===== src/rtl/cpu_pkg.sv =====
`default_nettype none
// ============================================================================
//  Module   : cpu_pkg
//  Purpose  : Shared instruction-format constants and types for the CPU front end
//  Revision : 1.0  initial release
// ============================================================================
package cpu_pkg;

   localparam int PC_W       = 16;
   localparam int INS_LEN_HI = 15;
   localparam int INS_LEN_LO = 14;

   localparam logic [1:0] LEN_ONE_A = 2'b00;
   localparam logic [1:0] LEN_ONE_B = 2'b01;
   localparam logic [1:0] LEN_TWO   = 2'b10;
   localparam logic [1:0] LEN_ILL   = 2'b11;

   // One buffered ROM word together with the address it was fetched from
   typedef struct packed {
      logic [PC_W-1:0] word;
      logic [PC_W-1:0] addr;
   } fifo_entry_t;

   // Extract the instruction length field from an opcode word
   function automatic logic [1:0] ins_len(input logic [PC_W-1:0] word);
      return word[INS_LEN_HI:INS_LEN_LO];
   endfunction

endpackage
`default_nettype wire


===== src/rtl/ins_word_fifo.sv =====
`default_nettype none
// ============================================================================
//  Module   : ins_word_fifo
//  Purpose  : Word/address FIFO with single push, 0/1/2 pop and sync clear;
//             exposes the head entry and the word behind it
//  Revision : 1.0  initial release
// ============================================================================
module ins_word_fifo
   import cpu_pkg::*;
#(
   parameter int DEPTH = 4
) (
   input  logic                     clk,
   input  logic                     rst,
   input  logic                     clear,
   input  logic                     push,
   input  fifo_entry_t              push_data,
   input  logic [1:0]               pop,
   output fifo_entry_t              head,
   output logic [PC_W-1:0]          next_word,
   output logic [$clog2(DEPTH):0]   count
);

   localparam int c_aw = $clog2(DEPTH);
   localparam int c_cw = c_aw + 1;
   localparam logic [c_aw-1:0] c_one = 1;

   fifo_entry_t       r_mem [DEPTH];
   logic [c_aw-1:0]   r_rd_ptr;
   logic [c_aw-1:0]   r_wr_ptr;
   logic [c_cw-1:0]   r_count;
   logic [c_aw-1:0]   w_rd_nxt;

   assign w_rd_nxt  = r_rd_ptr + c_one;
   assign head      = r_mem[r_rd_ptr];
   assign next_word = r_mem[w_rd_nxt].word;
   assign count     = r_count;

   // Storage write; contents need no reset because count qualifies every read
   always_ff @(posedge clk) begin
      if (push) begin
         r_mem[r_wr_ptr] <= push_data;
      end
   end

   // Pointer and occupancy update; clear and reset both empty the queue
   always_ff @(posedge clk) begin
      if (rst || clear) begin
         r_rd_ptr <= '0;
         r_wr_ptr <= '0;
         r_count  <= '0;
      end else begin
         if (push) begin
            r_wr_ptr <= r_wr_ptr + c_one;
         end
         r_rd_ptr <= r_rd_ptr + c_aw'(pop);
         r_count  <= r_count + c_cw'(push) - c_cw'(pop);
      end
   end

endmodule
`default_nettype wire


===== src/rtl/ins_fetch_unit.sv =====
`default_nettype none
// ============================================================================
//  Module   : ins_fetch_unit
//  Purpose  : Instruction fetch front end: issues ROM reads with credit-based
//             flow control, buffers returned words and assembles 1/2-word
//             instructions for the decoder with a valid/ready handshake
//  Revision : 1.0  initial release
// ============================================================================
module ins_fetch_unit
   import cpu_pkg::*;
#(
   parameter int              DEPTH    = 4,
   parameter logic [PC_W-1:0] RESET_PC = 16'h0000
) (
   input  logic              clk,
   input  logic              rst,
   input  logic              en,
   output logic              rom_rd,
   output logic [PC_W-1:0]   rom_addr,
   input  logic [PC_W-1:0]   rom_data,
   input  logic              pc_load,
   input  logic [PC_W-1:0]   pc_target,
   output logic              ins_valid,
   input  logic              ins_ready,
   output logic [PC_W-1:0]   ins_word0,
   output logic [PC_W-1:0]   ins_word1,
   output logic              ins_two,
   output logic              ins_ill,
   output logic [PC_W-1:0]   ins_pc
);

   localparam int              c_cw    = $clog2(DEPTH) + 1;
   localparam logic [c_cw:0]   c_depth = (c_cw + 1)'(DEPTH);

   logic [PC_W-1:0]   r_fetch_pc;
   logic              r_pend;
   logic [PC_W-1:0]   r_pend_addr;

   logic              w_issue;
   logic              w_push;
   logic [1:0]        w_pop;
   logic [c_cw-1:0]   w_count;
   fifo_entry_t       w_head;
   fifo_entry_t       w_push_data;
   logic [PC_W-1:0]   w_next_word;
   logic [1:0]        w_len;

   // The in-flight response holds a credit so a full FIFO can never overflow;
   // same-cycle pops are deliberately not credited.
   assign w_issue  = en & ~pc_load & ~rst &
                     (({1'b0, w_count} + {{c_cw{1'b0}}, r_pend}) < c_depth);
   assign rom_rd   = w_issue;
   assign rom_addr = r_fetch_pc;

   // A redirect edge drops the pending flag and clears the FIFO, so a response
   // arriving in the redirect cycle is never written.
   assign w_push      = r_pend & ~pc_load;
   assign w_push_data = '{word: rom_data, addr: r_pend_addr};

   // Fetch PC, pending-response flag and the address of the pending response
   always_ff @(posedge clk) begin
      if (rst) begin
         r_fetch_pc  <= RESET_PC;
         r_pend      <= 1'b0;
         r_pend_addr <= '0;
      end else if (pc_load) begin
         r_fetch_pc  <= pc_target;
         r_pend      <= 1'b0;
      end else begin
         r_pend <= w_issue;
         if (w_issue) begin
            r_fetch_pc  <= r_fetch_pc + 16'd1;
            r_pend_addr <= r_fetch_pc;
         end
      end
   end

   ins_word_fifo #(
      .DEPTH     (DEPTH)
   ) u_fifo (
      .clk       (clk),
      .rst       (rst),
      .clear     (pc_load),
      .push      (w_push),
      .push_data (w_push_data),
      .pop       (w_pop),
      .head      (w_head),
      .next_word (w_next_word),
      .count     (w_count)
   );

   assign w_len = ins_len(w_head.word);

   // Head assembly: a two-word head waits until its second word is buffered
   always_comb begin
      ins_valid = 1'b0;
      ins_word0 = '0;
      ins_word1 = '0;
      ins_two   = 1'b0;
      ins_ill   = 1'b0;
      ins_pc    = '0;
      if (!pc_load) begin
         if (w_len == LEN_TWO) begin
            ins_valid = (w_count >= c_cw'(2));
         end else begin
            ins_valid = (w_count >= c_cw'(1));
         end
      end
      if (ins_valid) begin
         ins_word0 = w_head.word;
         ins_pc    = w_head.addr;
         ins_two   = (w_len == LEN_TWO);
         ins_ill   = (w_len == LEN_ILL);
         ins_word1 = (w_len == LEN_TWO) ? w_next_word : '0;
      end
   end

   // Accepted instruction consumes one or two FIFO words
   always_comb begin
      w_pop = 2'd0;
      if (ins_valid && ins_ready) begin
         w_pop = ins_two ? 2'd2 : 2'd1;
      end
   end

endmodule
`default_nettype wire


===== config.mk =====
export PLATFORM = ihp-sg13g2
export DESIGN_NAME = ins_fetch_unit
export DESIGN_NICKNAME = d
export VERILOG_FILES = /design/src/rtl/cpu_pkg.sv /design/src/rtl/ins_word_fifo.sv /design/src/rtl/ins_fetch_unit.sv
export SDC_FILE = /design/constraint.sdc
export NUM_CORES = 1
export LEC_CHECK = 0
export ABC_AREA = 1
export BUFFER_PORTS_ARGS = -buffer_cell sg13g2_buf_2
export CAP_MARGIN = 10
export CORE_MARGIN = 35
export CORE_UTILIZATION = 45
export CTS_CLUSTER_SIZE = 6
export DETAILED_ROUTE_END_ITERATION = 8
export HOLD_SLACK_MARGIN = 0.1
export PLACE_DENSITY = 0.66
export REMOVE_ABC_BUFFERS = 1
export SYNTH_ARGS = -nofsm -noshare
export SYNTH_HDL_FRONTEND = slang
export SYNTH_SLANG_ARGS = --single-unit

===== constraint.sdc =====
create_clock -name clk -period 1.6 [get_ports clk]
set_input_delay 0.32 -clock clk [delete_from_list [all_inputs] [get_ports clk]]
set_output_delay 0.32 -clock clk [all_outputs]
set_load 0.005 [all_outputs]

==> results of run 1 <==
placed cells by master (no fill, tap or decap), types with 5 or more instances in the layout:
master,n
sg13g2_a22oi_1,16
sg13g2_nor3_2,5
sg13g2_nor3_1,7
sg13g2_nor2_2,9
sg13g2_buf_2,143
sg13g2_nand2b_1,38
sg13g2_nand2_2,20
sg13g2_tiehi,168
sg13g2_o21ai_1,189
sg13g2_inv_1,96
sg13g2_dfrbpq_2,5
sg13g2_buf_8,41
sg13g2_buf_4,14
sg13g2_buf_1,106
sg13g2_dfrbpq_1,163
sg13g2_nor2_1,25
sg13g2_nand3_1,39
sg13g2_buf_16,20
sg13g2_a221oi_1,16
sg13g2_a21oi_2,24
sg13g2_a21o_1,16
sg13g2_nand2_1,181
sg13g2_a21oi_1,88
sequential cells by signal, summed over array words and instances, names as in the netlist:
register / count
r_pend_addr: 16
r_pend: 1
u_fifo.r_wr_ptr: 2
u_fifo.count: 3
u_fifo.r_rd_ptr: 2
u_fifo.r_mem: 128
rom_addr: 16
area by class of cell:
cell class                 instances  area (µm²)  share of cell area
clock inverter                     8        43.5             0.00213
multi-input combinational        684        6270               0.306
tie                              168        1220              0.0595
sequential                       168        8240               0.402
timing repair buffer             277        2670               0.130
clock buffer                      49        1500              0.0734
inverter                          95         541              0.0264
worst max-delay path, cell delays in order (launching register included):
cell	delay, ns
sg13g2_dfrbpq_2	0.24
sg13g2_nor2_2	0.08
sg13g2_nor2_1	0.06
sg13g2_nand2_2	0.04
sg13g2_nand2_2	0.06
sg13g2_nand2_2	0.05
sg13g2_nand2_2	0.06
sg13g2_buf_1	0.08
sg13g2_a21oi_2	0.09
sg13g2_nand2_2	0.07
sg13g2_buf_8	0.09
sg13g2_buf_4	0.10
sg13g2_a21oi_1	0.07
sg13g2_buf_2	0.09
power breakdown:
part / internal [mW] / total, mW / switching (mW)
logic: 0.179 / 0.465 / 0.286
registers: 5.84 / 5.93 / 0.0805
clock network: 2.98 / 4.38 / 1.40
total: 9.00 / 10.8 / 1.77
synthesized netlist by cell type, types with 3 or more instances:
master / n
sg13g2_nor2_2: 4
sg13g2_nor2_1: 30
sg13g2_nand2_2: 10
sg13g2_nand2b_1: 38
sg13g2_nor3_2: 3
sg13g2_nor3_1: 9
sg13g2_dfrbpq_1: 168
sg13g2_a221oi_1: 16
sg13g2_nand2_1: 191
sg13g2_xor2_1: 3
sg13g2_buf_8: 3
sg13g2_buf_2: 5
sg13g2_a22oi_1: 16
sg13g2_buf_1: 64
sg13g2_o21ai_1: 189
sg13g2_inv_1: 91
sg13g2_a21o_1: 16
sg13g2_a21oi_1: 110
sg13g2_nand3_1: 39
metal layers:
metal   track usage  vias to the layer above
Metal4     0.000261                        0
Metal1            -                     4232
Metal5            0                        -
Metal2        0.165                     3609
Metal3        0.118                      189
worst max path at each step:
| stage | end | depth (start not counted) | slack, ns | start |
|---|---|---|---|---|
| floorplan | u_fifo.r_mem[3][16]$_DFFE_PP_ | 4 | -1.19 | pc_load |
| global placement | ins_pc[2] | 7 | 0.02 | u_fifo.r_rd_ptr[1]$_SDFF_PP0_ |
| detailed placement | ins_pc[2] | 7 | 0.001 | u_fifo.r_rd_ptr[1]$_SDFF_PP0_ |
| CTS | ins_word0[5] | 12 | -0.21 | u_fifo.r_rd_ptr[1]$_SDFF_PP0_ |
| global route | ins_word1[13] | 13 | -0.38 | u_fifo.r_rd_ptr[0]$_SDFF_PP0_ |
| finish | ins_word1[5] | 13 | -0.25 | u_fifo.r_rd_ptr[0]$_SDFF_PP0_ |
cells by family after synthesis:
kind of cell	count (synthesis)	share of synthesized area
xor+xnor	5	0.00470
flops	168	0.533
simple gates	330	0.171
other cells	1	0.000470
compound gates	349	0.217
buf+inv	169	0.0739
stage by stage:
step | TNS, ns | util | std cells | hold slack [ns] | power (mW)
floorplan | -138.47 | - | 1115 | 0.266 | 6.21
global placement | 0 | 0.539 | 1353 | 0.271 | 6.38
detailed placement | 0 | 0.539 | 1353 | 0.275 | 6.39
CTS | -7.79 | 0.599 | 1424 | 0.110 | 10.8
global route | -16.39 | 0.611 | 1449 | 0.104 | 11.1
finish | -9.90 | 0.611 | 1449 | 0.136 | 10.8
repair_timing:
action                                  4_1_cts  5_1_grt
hold buffers                                  2        0
endpoints found under the setup margin       51       57
setup buffers                                13       26
resized for setup                            74       42
endpoints found under the hold margin         3        0
pin swaps                                     4       16
==> impl_summary.log, run 1 <==
INFO  metric period_share = 1.15
INFO  metric routed-via-count = 8,030
INFO  metric syn-cell-area = 15,500 µm²
INFO  metric antenna_violating_nets_post_route = 0
INFO  metric clockRootBuffer = sg13g2_buf_8
INFO  metric flow.area_growth_from_synthesis = 32.6%
INFO  metric hpwlAfterDp = 27.1 mm
INFO  metric routed_wire_length_per_instance = 24.5 µm
INFO  metric drc_errors_left = 0
INFO  metric detailed_router_iteration_count_before_antenna_repair = 5
INFO  metric die_height = 255 µm
INFO  metric capturing_element_type_of_the_critical_path = output pin
INFO  metric required = 1.28 ns
INFO  metric drv.max_cap_violation_count = 0
INFO  metric pwr_density_cell = 526 nW/µm²
INFO  metric drt_iter0_drc = 353
INFO  metric cts-root-to-sink-buffers = 3
INFO  metric run_status = complete, but fails checks
INFO  metric leakage_power = 930 nW
INFO  metric die-area = 65,200 µm²
INFO  metric num_antenna_cells = 0
INFO  metric grt_usage = 0.0697
INFO  metric routed_length_on_metal3 = 16.3 mm
INFO  metric detailedPlace.worstSlack = 0.00121 ns
INFO  metric fraction_of_the_yosys_area_taken_by_sequential_cells = 0.533
INFO  metric worst_relative_slew_slack = 0.879
INFO  metric largest_fanout_of_any_net_on_the_critical_path = 8
INFO  metric grt_antenna_before_repair = 0
INFO  metric layout.nets = 1,480
INFO  metric max_freq = 541 MHz
INFO  metric arrival = 1.53 ns
INFO  metric finish.instance_area = 20,500 µm²
INFO  metric grt_setup_unrepaired = yes
INFO  metric synth_top_cell_by_area = sg13g2_dfrbpq_1
INFO  metric synthFlopType = sg13g2_dfrbpq_1
INFO  metric postLayoutSetupSlackWorst = -0.247 ns
INFO  metric worst_hold_startpoint = rom_data[15]
INFO  metric detailroute.wirelength.metal4 = 952 µm
INFO  metric first_global_vias = 7,948
INFO  metric io_buffer_count = 104
INFO  metric synthCells = 1,022
INFO  metric start_util = 0.461
INFO  metric worst-r2r-setup-slack = -0.06 ns
INFO  metric synth-seq-cells = 168
INFO  metric gp_routability_congestion = 0.515
INFO  metric dieWidth = 255 µm
INFO  metric timing.clock.skew = 0.00475 ns
INFO  metric slew_viol_final = 0
INFO  metric worst_r2r_path_cells = 19
INFO  metric globalRoute.totalOverflow = 0
INFO  metric synth.distinct_cells = 29
INFO  metric worst_path_clk_slew = 0.03 ns
INFO  metric hold-path-endpoint = u_fifo.r_mem[3][31]$_DFFE_PP_
INFO  metric start_kind = flip-flop
INFO  metric timing.final.crit_period = 1.85 ns
INFO  metric drv_fanout = 1
INFO  metric failed_checks = max-fanout violations, negative setup slack
INFO  metric timing_worst_setup_path_type = flip-flop to output pin
INFO  metric tapcell.inserted = 0
INFO  metric min_path_cells = 3
INFO  metric holdCritPathClass = primary input to flip-flop
INFO  metric r2r-end = u_fifo.count[2]$_SDFF_PP0_
INFO  metric grt_max_degree = 17
INFO  metric wirelength_metal2 = 18.3 mm
INFO  metric detailed_place.area = 18,100 µm²
INFO  metric vias_per_cell = 5.54
INFO  metric grt_pass1_wl = 53.6 mm
INFO  metric synth-warning-count = 1
INFO  metric final-hold-violation-count = 0
INFO  metric clock_network_latency_to_the_later_pin_of_the_worst_skew_pair = 0.37 ns
INFO  metric post-synth-top-area-fraction = 0.533
INFO  metric synth.area.top_cells = sg13g2_dfrbpq_1 (53%), sg13g2_o21ai_1 (11%), sg13g2_nand2_1 (9.0%)
INFO  metric cts_tree = built
INFO  metric syn-mean-instance-area = 15.1 µm²
INFO  metric coreArea = 33,500 µm²
INFO  metric routed.top_layer = Metal4
INFO  metric cts_buffers = 49
INFO  metric ioPinCount = 105
INFO  metric clock_sink_count = 168
INFO  metric reg2reg_from = u_fifo.r_rd_ptr[0]$_SDFF_PP0_
INFO  metric setup-violations-final = 54
INFO  metric fillCellCount = 1,815
INFO  metric worst-slew-pin-transition = 0.304 ns
INFO  metric postRouteWirelength = 35.5 mm
INFO  metric std_cell_rows = 48
INFO  metric vdd_drop_max = 10,000 µV
INFO  metric cts_max_level = 5
INFO  metric drive_above_1_share = 0.202
No activity file was read; power rests on OpenSTA's default activity.
==> run 2, diff against run 1 <==
--- a/config.mk
+++ b/config.mk
@@ -13,8 +13,9 @@
 export CTS_CLUSTER_SIZE = 6
 export DETAILED_ROUTE_END_ITERATION = 8
 export HOLD_SLACK_MARGIN = 0.1
-export PLACE_DENSITY = 0.66
+export PLACE_DENSITY = 0.65
 export REMOVE_ABC_BUFFERS = 1
 export SYNTH_ARGS = -nofsm -noshare
 export SYNTH_HDL_FRONTEND = slang
+export SYNTH_HIERARCHICAL = 1
 export SYNTH_SLANG_ARGS = --single-unit
==> run 2 against run 1 <==
The run still ends with max-fanout violations, negative setup slack unresolved. Setup slack worse by 0.097 ns. Sequential cell count unchanged. Design area increased by 0.56%.
==> impl_summary.log, run 2 <==
INFO  metric run_status = complete, but fails checks (unchanged)
INFO  metric failed_checks = max-fanout violations, negative setup slack (unchanged)
INFO  metric syn-mean-instance-area = 15.5 µm² (was 15.1 µm²)
INFO  metric drc_errors_left = 0 (unchanged)
INFO  metric num_antenna_cells = 0 (unchanged)
INFO  metric detailroute.wirelength.metal4 = 859 µm (was 952 µm)
INFO  metric post-synth-top-area-fraction = 0.520 (was 0.533)
INFO  metric postLayoutCoreUtil = 0.607 (was 0.611)
INFO  metric drive_above_1_share = 0.199 (was 0.202)
INFO  metric routed-via-count = 7,877 (was 8,030)
INFO  metric synth-seq-cells = 168 (unchanged)
INFO  metric setup-violations-final = 56 (was 54)
INFO  metric syn-cell-area = 15,800 µm² (was 15,500 µm²)
INFO  metric routed_length_on_metal3 = 16.2 mm (was 16.3 mm)
INFO  metric start_util = 0.466 (was 0.461)
INFO  metric routed_wire_length_per_instance = 23.4 µm (was 24.5 µm)
INFO  metric vias_per_cell = 5.43 (was 5.54)
INFO  metric required = 1.83 ns (was 1.28 ns)
INFO  metric timing.final.crit_period = 1.94 ns (was 1.85 ns)
INFO  metric grt_usage = 0.0676 (was 0.0697)
INFO  metric detailedPlace.worstSlack = -0.0653 ns (was 0.00121 ns)
INFO  metric setup-tns-final = -14.79 ns (was -9.90 ns)
INFO  metric postRouteWirelength = 34.0 mm (was 35.5 mm)
INFO  metric die-area = 66,300 µm² (was 65,200 µm²)
INFO  metric synth.distinct_cells = 29 (unchanged)
INFO  metric arrival = 2.18 ns (was 1.53 ns)
INFO  metric ioPinCount = 105 (unchanged)
INFO  metric die_height = 258 µm (was 255 µm)
INFO  metric commonest_non_fill_non_tap_cells_in_the_layout = sg13g2_nand2_1 (200), sg13g2_tiehi (168), sg13g2_dfrbpq_1 (166), sg13g2_buf_2 (133), sg13g2_a21oi_1 (129) (was sg13g2_o21ai_1 (189), sg13g2_nand2_1 (181), sg13g2_tiehi (168), sg13g2_dfrbpq_1 (163), sg13g2_buf_2 (143))
INFO  metric timing_worst_setup_path_type = flip-flop to flip-flop (was flip-flop to output pin)
INFO  metric clockRootBuffer = sg13g2_buf_8 (unchanged)
INFO  metric reg2reg_from = u_fifo/r_rd_ptr[0]$_SDFF_PP0_ (was u_fifo.r_rd_ptr[0]$_SDFF_PP0_)
INFO  metric worst_relative_slew_slack = 0.901 (was 0.879)
INFO  metric period_share = 1.22 (was 1.15)
INFO  metric yosys-top-cells-count = sg13g2_nand2_1 (206), sg13g2_dfrbpq_1 (168), sg13g2_a21oi_1 (133) (was sg13g2_nand2_1 (191), sg13g2_o21ai_1 (189), sg13g2_dfrbpq_1 (168))
INFO  metric largest_fanout_of_any_net_on_the_critical_path = 6 (was 8)
INFO  metric drt_iter0_drc = 325 (was 353)
INFO  metric final-hold-violation-count = 0 (unchanged)
INFO  metric cts_tree = built (unchanged)
INFO  metric wirelength_metal2 = 16.9 mm (was 18.3 mm)
INFO  metric layout.nets = 1,481 (was 1,480)
INFO  metric synth-warning-count = 4 (was 1)
INFO  metric synthCells = 1,023 (was 1,022)
INFO  metric layout.cells.most_common = sg13g2_nand2_1 (was sg13g2_o21ai_1)
INFO  metric capturing_element_type_of_the_critical_path = flip-flop (was output pin)
INFO  metric fraction_of_the_yosys_area_taken_by_sequential_cells = 0.520 (was 0.533)
INFO  metric synthFlopType = sg13g2_dfrbpq_1 (unchanged)
INFO  metric detailed_place.area = 18,200 µm² (was 18,100 µm²)
INFO  metric post_layout_nonfiller_instances = 1,450 (was 1,449)
INFO  metric drv_fanout = 1 (unchanged)
INFO  metric grt_pass1_wl = 52.6 mm (was 53.6 mm)
INFO  metric pwr_density_cell = 528 nW/µm² (was 526 nW/µm²)
INFO  metric globalRoute.totalOverflow = 0 (unchanged)
INFO  metric cts_max_level = 5 (unchanged)
INFO  metric first_global_vias = 8,171 (was 7,948)
INFO  metric io_buffer_count = 104 (unchanged)
INFO  metric gp_routability_congestion = 0.533 (was 0.515)
INFO  metric worst_hold_startpoint = pc_target[0] (was rom_data[15])
INFO  metric vdd_drop_max = 9800 µV (was 10,000 µV)
INFO  metric largest_register = u_fifo/r_mem (was u_fifo.r_mem)
INFO  metric clock_network_latency_to_the_later_pin_of_the_worst_skew_pair = 0.37 ns (about the same)
INFO  metric setup.worst_path.start = u_fifo/r_rd_ptr[0]$_SDFF_PP0_ (was u_fifo.r_rd_ptr[0]$_SDFF_PP0_)
INFO  metric holdCritPathClass = primary input to flip-flop (unchanged)
INFO  metric timing.clock.skew = 0.00581 ns (was 0.00475 ns)
INFO  metric synth.area.top_cells = sg13g2_dfrbpq_1 (52%), sg13g2_nand2_1 (9.4%), sg13g2_a21oi_1 (7.6%) (was sg13g2_dfrbpq_1 (53%), sg13g2_o21ai_1 (11%), sg13g2_nand2_1 (9.0%))
INFO  metric coreArea = 34,000 µm² (was 33,500 µm²)
INFO  metric worst-slew-pin-transition = 0.249 ns (was 0.304 ns)
INFO  metric antenna_violating_nets_post_route = 0 (unchanged)
INFO  metric synth_top_cell_by_area = sg13g2_dfrbpq_1 (unchanged)
INFO  metric whs = 0.160 ns (was 0.136 ns)
INFO  metric flow.area_growth_from_synthesis = 30.1% (was 32.6%)
INFO  metric max_freq = 514 MHz (was 541 MHz)
INFO  metric finish.instance_area = 20,600 µm² (was 20,500 µm²)
INFO  metric drv.max_cap_violation_count = 0 (unchanged)
INFO  metric largest_register_ff_count = 128 (unchanged)
INFO  metric std_cell_rows = 48 (unchanged)
INFO  metric postLayoutSetupSlackWorst = -0.344 ns (was -0.247 ns)
INFO  metric slew_viol_final = 0 (unchanged)
INFO  metric fillCellCount = 1,845 (was 1,815)
INFO  metric detailed_router_iteration_count_before_antenna_repair = 5 (unchanged)
INFO  metric hpwlAfterDp = 26.0 mm (was 27.1 mm)
INFO  metric cts-root-to-sink-buffers = 3 (unchanged)
INFO  metric cts_buffers = 49 (unchanged)
INFO  metric dieWidth = 258 µm (was 255 µm)
INFO  metric tapcell.inserted = 0 (unchanged)
INFO  metric grt_antenna_before_repair = 0 (unchanged)
INFO  metric total_power = 10.9 mW (was 10.8 mW)
INFO  metric leakage_power = 952 nW (was 930 nW)
INFO  metric grt_max_degree = 17 (unchanged)
INFO  metric start_kind = flip-flop (unchanged)
INFO  metric post-synth-top-count-cell = sg13g2_nand2_1 (unchanged)
INFO  metric grt_setup_unrepaired = yes (unchanged)
INFO  metric clock_sink_count = 168 (unchanged)
INFO  metric placed_cells_incl_taps = 1,355 (was 1,353)
INFO  metric worst_path_clk_slew = 0.03 ns (about the same)
==> run 2: cell types whose count changed in the layout (fill, tap and decap cells not counted), sizes merged, moves of 8 or more <==
cell,change
a22oi,+42
nand3,-18
a21oi,+21
a221oi,-16
nor2b,+50
nand2,+8
a21o,-11
o21ai,-62
inv,-17
nor2,+22
nand2b,-24
==> run 2: power by group <==
group | internal (mW) | switching [mW]
Sequential | 5.91 | 0.0810
Clock | 2.98 | 1.37
Combinational | 0.258 | 0.276
Total | 9.14 | 1.73
==> run 2: worst paths after layout <==
| path | endpoint | slack (ns) | cells after the start |
|---|---|---|---|
| min | rom_addr[0]$_SDFFE_PP0P_ | 0.16 | 3 |
| max | u_fifo/count[0]$_SDFF_PP0_ | -0.34 | 20 |
| max reg2reg | u_fifo/count[0]$_SDFF_PP0_ | -0.34 | 20 |
| min reg2reg | r_pend_addr[13]$_SDFFE_PP0P_ | 0.29 | 2 |
==> run 2: critical path, stage by stage (launching register included) <==
cell and delay [ns]:
sg13g2_dfrbpq_2 0.24, sg13g2_inv_8 0.04, sg13g2_o21ai_1 0.05, sg13g2_a21oi_1 0.09
sg13g2_nor2_1 0.07, sg13g2_inv_1 0.05, sg13g2_nor2_2 0.04, sg13g2_o21ai_1 0.11
sg13g2_nand2_2 0.09, sg13g2_buf_2 0.10, sg13g2_buf_1 0.07, sg13g2_buf_1 0.07
sg13g2_buf_1 0.06, sg13g2_buf_1 0.06, sg13g2_nor3_1 0.08, sg13g2_buf_2 0.13
sg13g2_xor2_1 0.16, sg13g2_buf_1 0.10, sg13g2_buf_1 0.07, sg13g2_nor2_1 0.03
sg13g2_nor3_1 0.09
==> run 2: cells by family after synthesis <==
kind of cell,Yosys count,share of synthesized area
simple gates,370,0.190
compound gates,323,0.193
flops,168,0.520
buf+inv,149,0.0868
xor+xnor,11,0.0101
other cells,2,0.000917
==> run 2: final cells by class <==
class	count	area, µm²	share of cell area
sequential	168	8230	0.400
multi-input combinational	704	6400	0.310
timing repair buffer	275	2740	0.133
clock buffer	49	1500	0.0730
tie	168	1220	0.0592
inverter	78	468	0.0227
clock inverter	8	43.5	0.00211
==> run 2: timing repair <==
item                                    4_1_cts  5_1_grt
resized for setup                            68       45
hold buffers                                  2        0
setup buffers                                35        9
hold endpoints to repair                      2        0
endpoints found under the setup margin       53       58
pin swaps                                     5        8
==> run 2: routing by layer <==
layer,share of wire,up-vias,GRT usage
Metal1,-,4224,-
Metal2,0.50,3517,0.159
Metal3,0.48,136,0.115
Metal4,0.025,0,0
Metal5,0,-,0
